<file path="src/rtl/decode_stage_pkg.sv">
// rtl/decode_stage_pkg.sv - shared opcodes, field widths and decode control record
package decode_stage_pkg;

  localparam int OPCODE_W = 4;

  typedef enum logic [OPCODE_W-1:0] {
    OC_MOV  = 4'h1,
    OC_MOVI = 4'h2,
    OC_ADD  = 4'h3,
    OC_ADDI = 4'h4
  } instOpcode_e;

  typedef enum logic [OPCODE_W-1:0] {
    EX_OC_NONE = 4'h0,
    EX_OC_MOV  = 4'h1,
    EX_OC_ADD  = 4'h2
  } exeOpcode_e;

  // Fixed-width part of a decoded instruction; index/immediate widths live in the modules.
  typedef struct packed {
    logic [OPCODE_W-1:0] exeOpcode;
    logic                srcIsImm;
    logic                illegal;
    logic                readIn1;
    logic                readIn2;
    logic                writesDest;
  } decodeCtrl_t;

endpackage

</file>
<file path="src/rtl/decode_stage_table.sv">
// rtl/decode_stage_table.sv - combinational instruction to decoded-field table
// Undefined opcodes yield an all-zero control record except the illegal flag.
module decode_stage_table
  import decode_stage_pkg::*;
#(
  parameter int INST_W    = 16,
  parameter int REG_IDX_W = 2,
  parameter int IMM_W     = 8
) (
  input  logic [INST_W-1:0]    instruction,
  output decodeCtrl_t          ctrl,
  output logic [REG_IDX_W-1:0] in1Idx,
  output logic [REG_IDX_W-1:0] in2Idx,
  output logic [IMM_W-1:0]     immVal
);

  if (INST_W < OPCODE_W + 2 * REG_IDX_W + IMM_W) begin : gBadLayout
    $error("decode_stage_table: INST_W cannot hold opcode, two register indices and immediate");
  end

  logic [OPCODE_W-1:0] opcode;

  assign opcode = instruction[INST_W-1 -: OPCODE_W];
  assign in1Idx = instruction[INST_W-OPCODE_W-1 -: REG_IDX_W];
  assign in2Idx = instruction[INST_W-OPCODE_W-REG_IDX_W-1 -: REG_IDX_W];
  assign immVal = instruction[IMM_W-1:0];

  always_comb begin
    ctrl = '0;
    case (opcode)
      OC_MOV: begin
        ctrl.exeOpcode  = EX_OC_MOV;
        ctrl.readIn2    = 1'b1;
        ctrl.writesDest = 1'b1;
      end
      OC_MOVI: begin
        ctrl.exeOpcode  = EX_OC_MOV;
        ctrl.srcIsImm   = 1'b1;
        ctrl.writesDest = 1'b1;
      end
      OC_ADD: begin
        ctrl.exeOpcode  = EX_OC_ADD;
        ctrl.readIn1    = 1'b1;
        ctrl.readIn2    = 1'b1;
        ctrl.writesDest = 1'b1;
      end
      OC_ADDI: begin
        ctrl.exeOpcode  = EX_OC_ADD;
        ctrl.srcIsImm   = 1'b1;
        ctrl.readIn1    = 1'b1;
        ctrl.writesDest = 1'b1;
      end
      default: ctrl.illegal = 1'b1;
    endcase
  end

endmodule

</file>
<file path="src/rtl/decode_stage.sv">
// rtl/decode_stage.sv - registered decode stage with handshake and hazard scoreboard
// The scoreboard and hazard stall exist only when DECODE_SCOREBOARD_EN is defined.
module decode_stage
  import decode_stage_pkg::*;
#(
  parameter int INST_W    = 16,
  parameter int REG_IDX_W = 2,
  parameter int IMM_W     = 8
) (
  input  logic                 iCLOCK,
  input  logic                 iRESET_SYNC,
  input  logic                 iFLUSH,
  input  logic                 iVALID,
  output logic                 oREADY,
  input  logic [INST_W-1:0]    iINSTRUCTION,
  output logic                 oVALID,
  input  logic                 iEXE_READY,
  output logic [OPCODE_W-1:0]  oDECODE_EXE_OPCODE,
  output logic [REG_IDX_W-1:0] oDECODE_IN1_IDX,
  output logic [REG_IDX_W-1:0] oDECODE_IN2_IDX,
  output logic [IMM_W-1:0]     oDECODE_IMM_VAL,
  output logic [REG_IDX_W-1:0] oDECODE_DEST_IDX,
  output logic                 oDECODE_SRC1_IS_REG_OR_IMM,
  output logic                 oDECODE_ILLEGAL,
  input  logic                 iWB_VALID,
  input  logic [REG_IDX_W-1:0] iWB_IDX
);

  decodeCtrl_t          ctrl;
  logic [REG_IDX_W-1:0] in1Idx;
  logic [REG_IDX_W-1:0] in2Idx;
  logic [IMM_W-1:0]     immVal;
  logic                 hazard;
  logic                 accept;

  decode_stage_table #(
    .INST_W   (INST_W),
    .REG_IDX_W(REG_IDX_W),
    .IMM_W    (IMM_W)
  ) uTable (
    .instruction(iINSTRUCTION),
    .ctrl       (ctrl),
    .in1Idx     (in1Idx),
    .in2Idx     (in2Idx),
    .immVal     (immVal)
  );

  assign oREADY = (!oVALID || iEXE_READY) && !hazard && !iFLUSH;
  assign accept = iVALID && oREADY;

`ifdef DECODE_SCOREBOARD_EN
  localparam int numRegs = 2 ** REG_IDX_W;

  logic [numRegs-1:0] pending;
  logic [numRegs-1:0] pendingNext;
  logic               heldOwnsPending;

  // Destination is always in1, so WAW and the in1 read share one lookup.
  assign hazard = (ctrl.writesDest && pending[in1Idx]) ||
                  (ctrl.readIn1 && pending[in1Idx]) ||
                  (ctrl.readIn2 && pending[in2Idx]);

  always_comb begin
    pendingNext = pending;
    if (iWB_VALID) pendingNext[iWB_IDX] = 1'b0;
    if (iFLUSH && oVALID && heldOwnsPending) pendingNext[oDECODE_DEST_IDX] = 1'b0;
    if (accept && ctrl.writesDest) pendingNext[in1Idx] = 1'b1;
  end

  always_ff @(posedge iCLOCK) begin
    if (iRESET_SYNC) begin
      pending         <= '0;
      heldOwnsPending <= 1'b0;
    end else begin
      pending <= pendingNext;
      if (accept) heldOwnsPending <= ctrl.writesDest;
      else if (iFLUSH || iEXE_READY) heldOwnsPending <= 1'b0;
    end
  end
`else
  logic unusedScoreboardInputs;

  assign hazard = 1'b0;
  assign unusedScoreboardInputs = ^{iWB_VALID, iWB_IDX, ctrl.readIn1, ctrl.readIn2, ctrl.writesDest};
`endif

  // Fields load only on accept, so they stay stable while execute back-pressures.
  always_ff @(posedge iCLOCK) begin
    if (iRESET_SYNC) begin
      oVALID                     <= 1'b0;
      oDECODE_EXE_OPCODE         <= '0;
      oDECODE_IN1_IDX            <= '0;
      oDECODE_IN2_IDX            <= '0;
      oDECODE_IMM_VAL            <= '0;
      oDECODE_DEST_IDX           <= '0;
      oDECODE_SRC1_IS_REG_OR_IMM <= 1'b0;
      oDECODE_ILLEGAL            <= 1'b0;
    end else if (accept) begin
      oVALID                     <= 1'b1;
      oDECODE_EXE_OPCODE         <= ctrl.exeOpcode;
      oDECODE_IN1_IDX            <= in1Idx;
      oDECODE_IN2_IDX            <= in2Idx;
      oDECODE_IMM_VAL            <= immVal;
      oDECODE_DEST_IDX           <= in1Idx;
      oDECODE_SRC1_IS_REG_OR_IMM <= ctrl.srcIsImm;
      oDECODE_ILLEGAL            <= ctrl.illegal;
    end else if (iFLUSH || iEXE_READY) begin
      oVALID <= 1'b0;
    end
  end

endmodule
</file>
<file path="config.mk">
export PLATFORM = asap7
export DESIGN_NAME = decode_stage
export DESIGN_NICKNAME = d
export VERILOG_FILES = /design/src/rtl/decode_stage_pkg.sv /design/src/rtl/decode_stage_table.sv /design/src/rtl/decode_stage.sv
export SDC_FILE = /design/constraint.sdc
export NUM_CORES = 1
export LEC_CHECK = 0
export BUFFER_PORTS_ARGS = -buffer_cell BUFx2_ASAP7_75t_R
export CAP_MARGIN = 10
export CORE_MARGIN = 1
export CORE_UTILIZATION = 44
export CORNER = BC
export DETAILED_ROUTE_END_ITERATION = 7
export GPL_ROUTABILITY_DRIVEN = 0
export GPL_TIMING_DRIVEN = 1
export HOLD_SLACK_MARGIN = 2.0
export PLACE_DENSITY = 0.78
export SYNTH_ARGS = -nofsm -noshare
export SYNTH_HDL_FRONTEND = slang
export SYNTH_HIERARCHICAL = 1
export SYNTH_MINIMUM_KEEP_SIZE = 0
export SYNTH_SLANG_ARGS = --single-unit
</file>
<file path="constraint.sdc">
# times in ps, capacitances in fF
create_clock -name iCLOCK -period 450 [get_ports iCLOCK]
set_clock_uncertainty 20 [all_clocks]
set_input_delay 22.5 -clock iCLOCK [delete_from_list [all_inputs] [get_ports iCLOCK]]
set_output_delay 22.5 -clock iCLOCK [all_outputs]
set_load 0.5 [all_outputs]
</file>
; Yosys cells after proc, flatten, opt, wreduce, memory -nomap -nowiden
; Cells that the tools add are included.
; Widths: inputs -> output; s select.
[word_totals]
latch_bits = 0
memories = 0
inputBits = 24
mem_bits_ro = 0
word_cells = 27
output_inout_bits = 22
ramBits = 0
register_bits = 19
[classes]
div = 0
n_shift = 0
n_mux = 5
bitwise_logic = 0
n_addsub = 0
mul = 0
order_cmp = 0
n_reduce_logical = 11
n_eq_ne = 4
[op_table]
columns = op, count
row1 = $eq 4x2->1 const B, 2
row2 = $reduce_or 2->1, 3
row3 = $eq 4x1->1 const B, 1
row4 = $eq 4x3->1 const B, 1
row5 = $mux 1, 4
row6 = $pmux 2 s2, 1
row7 = $reduce_or 4->1, 1
row8 = $logic_and 1x1->1, 2
row9 = $logic_not 1->1, 2
row10 = $logic_or 1x1->1, 2
row11 = $reduce_bool 2->1, 1

; Depth between registers and ports, before layout
[depth]
depth_word = 5
depth_mapped = 6
mapped_depth_nobuf = 5

; Cells and area by module
; Netlist, hierarchy kept.
[modules_own_cells]
columns = mod, cells_per_inst, n_inst, area_each_um2, seq_area_each_um2
row1 = decode_stage, 93, 1, 12.174, 5.540
row2 = decode_stage_table, 31, 1, 2.668, 0.000

; Least setup slack after synthesis
; No wires, ideal clock.
[synth_timing]
kind = register -> register
startpoint = register oVALID
endpoint = register oDECODE_EXE_OPCODE[0]
path_stages_with_launch = 5
setup_slack_ps = 296.8
required_ps = 419.9
arrival_time_ps = 123.1
path_buffers = 1
synth_period_minus_slack_ps = 153.2
cell_sequence = DFFHQNx1 -> NOR2x1 -> BUFx3 -> OR4x1 -> OA211x2
[synth_via]
elab_chain_cells = 4
[synth_rtl]
columns = item, line_no
row1 = start: declaration, decode_stage.sv:16  ; output logic oVALID,
row2 = start signal: assignment, decode_stage.sv:90  ; oVALID <= 1'b0;
row3 = start signal: assignment, decode_stage.sv:99  ; oVALID <= 1'b1;
row4 = start signal: assignment, decode_stage.sv:108  ; oVALID <= 1'b0;
row5 = $logic_not 1->1, decode_stage.sv:48  ; assign oREADY = (!oVALID || iEXE_READY) && !hazard && !iFLUSH;
row6 = $logic_or 1x1->1, decode_stage.sv:48
row7 = $logic_and 1x1->1, decode_stage.sv:48
row8 = $logic_and 1x1->1, decode_stage.sv:49  ; assign accept = iVALID && oREADY;
row9 = end signal: assignment, decode_stage.sv:100  ; oDECODE_EXE_OPCODE <= ctrl.exeOpcode;
row10 = end: declaration, decode_stage.sv:18  ; output logic [OPCODE_W-1:0] oDECODE_EXE_OPCODE,
; No other way between the ends.
; A chain may end at the register's enable or synchronous reset.

; Worst setup path after layout
[layout_timing]
startpoint = register oVALID
endpoint = output oREADY
[layout_via]
elab_chain_cells = 3
[layout_rtl]
columns = item, line_no
row1 = $logic_not 1->1, decode_stage.sv:48
row2 = $logic_or 1x1->1, decode_stage.sv:48
row3 = $logic_and 1x1->1, decode_stage.sv:48
row4 = end: declaration, decode_stage.sv:14  ; output logic oREADY,
; No other way between the ends.

==> results.md <==
* Pwr dens at between 7000 and 8000 nW/um^2
* Vias at 1,089
* P&R area growth vs syn at 18.8%
* Post-Syn Area per Cell at roughly 0.12 um^2
* Layout cell share with drive strength beyond 1 at approximately 52%
* Gate Count Post-Synth at 122
* Fin cells at approximately 190
* First-pass GRT wire length at 474 um
* Setup tns final at 0 ps
* Largest net degree at the start of global routing at 21
* Clk root buf: BUFx2
* Post-CTS resize count at 0
* Least-Margin Pin Slew at 100 ps
* Critical path data arrival time at 162 ps
* Total GRT Usage at around 6.2%
* Max-cap violations at 0
* DRC viols at 0
* Avg WL per Cell at around 1.5 um
* Max_slew headroom at 68.7%
* Die width at 7.77 um
* Flop2flop setup slack at between 200 and 300 ps
* Fin crit share at 45.5%
* CTS buffer count at 3
* Die ar. at 60.4 um^2
* Congestion Overflow GR at 0
* Outcome: finished clean
* IO Count at 46
* Commonest non-fill, non-tap cell in the layout: BUFx2
* Hold Path Class: primary input to flop
* H-tree depth at 1
* Crit Path Max Fanout at 20
* Clk sinks at 19
* Starting Density at 45.2%
* Final Max Slew Viols at 0
* Diodes inserted at 0
* 1st-iter DRT viols at 32
* Antenna Nets Post-Route at 0
* Clock transition at the registers of the reported paths at 24 ps
* CP endpoint kind: primary output
* Chip height at 7.77 um
* Hold Path End: oVALID$_SDFFE_PP0P_
* Commonest non-fill, non-tap cells in the layout: BUFx2, INVx1, OA211x2, DFFHQNx1, OR4x1
* Setup CP Type: flop to primary output
* Worst Hold Depth at 3
* Worst r2r src: oVALID$_SDFFE_PP0P_
* Synthesized area at 14.7 um^2
* RSZ-0062 raised after global routing: no
* Critical Path RT at about 410 ps
* Pleak at 10.3 nW
* First drt pass iteration count at 2
* Reg2Reg Capture Point: oDECODE_IMM_VAL[4]$_SDFFE_PP0P_
* Dpl cells at 182
* IO Port Bufs at between 40 and 50
* Layout net count at around 170
* Longest Clk Path Bufs at 2
* DP HPWL at 208 um
* CP startpoint kind: flop
* Fin. Hold Viols at 0
* Vias in the first global route at 1,088
* Setup violators final at 0
* Ys Warns at 33
* Reg2reg path depth at 4
* Num rows at 21
* Clock Latency Late Sink at 33 ps
* Minimum clock period at 205 ps
* Core area at about 32 um^2
* CTS tree: done
* FMAX at approximately 4900 MHz
* Min-delay src: iVALID
* Vias per cell at 5.70
* Peak supply drop at 0.00450 V
* Final WL at ~280 um
[metrics by stage]
stage	worst slack [ps]	power [W]	area (um^2)	utilization, %	hold WS, ps
after global placement	274	0.000101	16.8	51.7	24.9
after global routing	236	0.000134	17.4	53.7	3.35
after detailed placement	270	0.000101	16.8	51.7	25.7
after floorplan	297	0.0000948	14.7	-	11.0
final	245	0.000131	17.4	53.7	3.65
after CTS	247	0.000131	17.4	53.7	3.58
[report_power, final]
part | leakage, nW | switching (W) | internal, W
combinational | 7.07 | 0.0000131 | 0.0000166
clock | 0.174 | 0.0000194 | 0.0000119
sequential | 3.08 | 0.00000128 | 0.0000684
total | 10.3 | 0.0000338 | 0.0000969
[registers in the layout, indices dropped and copies added, names as in the netlist]
signal                      cells
oDECODE_SRC1_IS_REG_OR_IMM      1
oDECODE_IN1_IDX                 2
oDECODE_EXE_OPCODE              4
oVALID                          1
oDECODE_IN2_IDX                 2
oDECODE_ILLEGAL                 1
oDECODE_IMM_VAL                 8
[what timing repair did]
item | 4_1_cts | 5_1_grt
hold buffers | 5 | 0
hold endpoints to repair | 2 | 0
setup buffers | 0 | 0
[area by class of cell]
class                      count  area, um^2
fill                         183        15.0
inverter                      25        1.14
clock buffer                   4       0.292
timing repair buffer          47        3.43
sequential                    19        5.54
tie                            2      0.0875
tap                           42        1.22
multi-input combinational     52        5.72
[worst max path at each step]
stage,depth (start not counted),end,startpoint,slack [ps]
final,3,oREADY,oVALID$_SDFFE_PP0P_,245
after CTS,3,oREADY,oVALID$_SDFFE_PP0P_,247
after global routing,3,oREADY,oVALID$_SDFFE_PP0P_,236
after global placement,3,oDECODE_ILLEGAL$_SDFFE_PP0P_,oVALID$_SDFFE_PP0P_,274
after detailed placement,3,oDECODE_ILLEGAL$_SDFFE_PP0P_,oVALID$_SDFFE_PP0P_,270
after floorplan,4,oDECODE_EXE_OPCODE[0]$_SDFFE_PP0P_,oVALID$_SDFFE_PP0P_,297
[routing by layer]
layer  vias up  track usage [%]  wire length, um
M3          78             12.8              132
M7           -                0                0
M4          20             4.27               35
M1         441                -                -
M6           0                0                0
M2         550             12.0               96
M5           0            0.945               12
[worst max-delay path, stage by stage (launching register included)]
cell,delay (ps)
DFFHQNx1,46
NOR2x1,47
NOR2x1,14
BUFx2,16
Power figures use the tool's default switching activity.
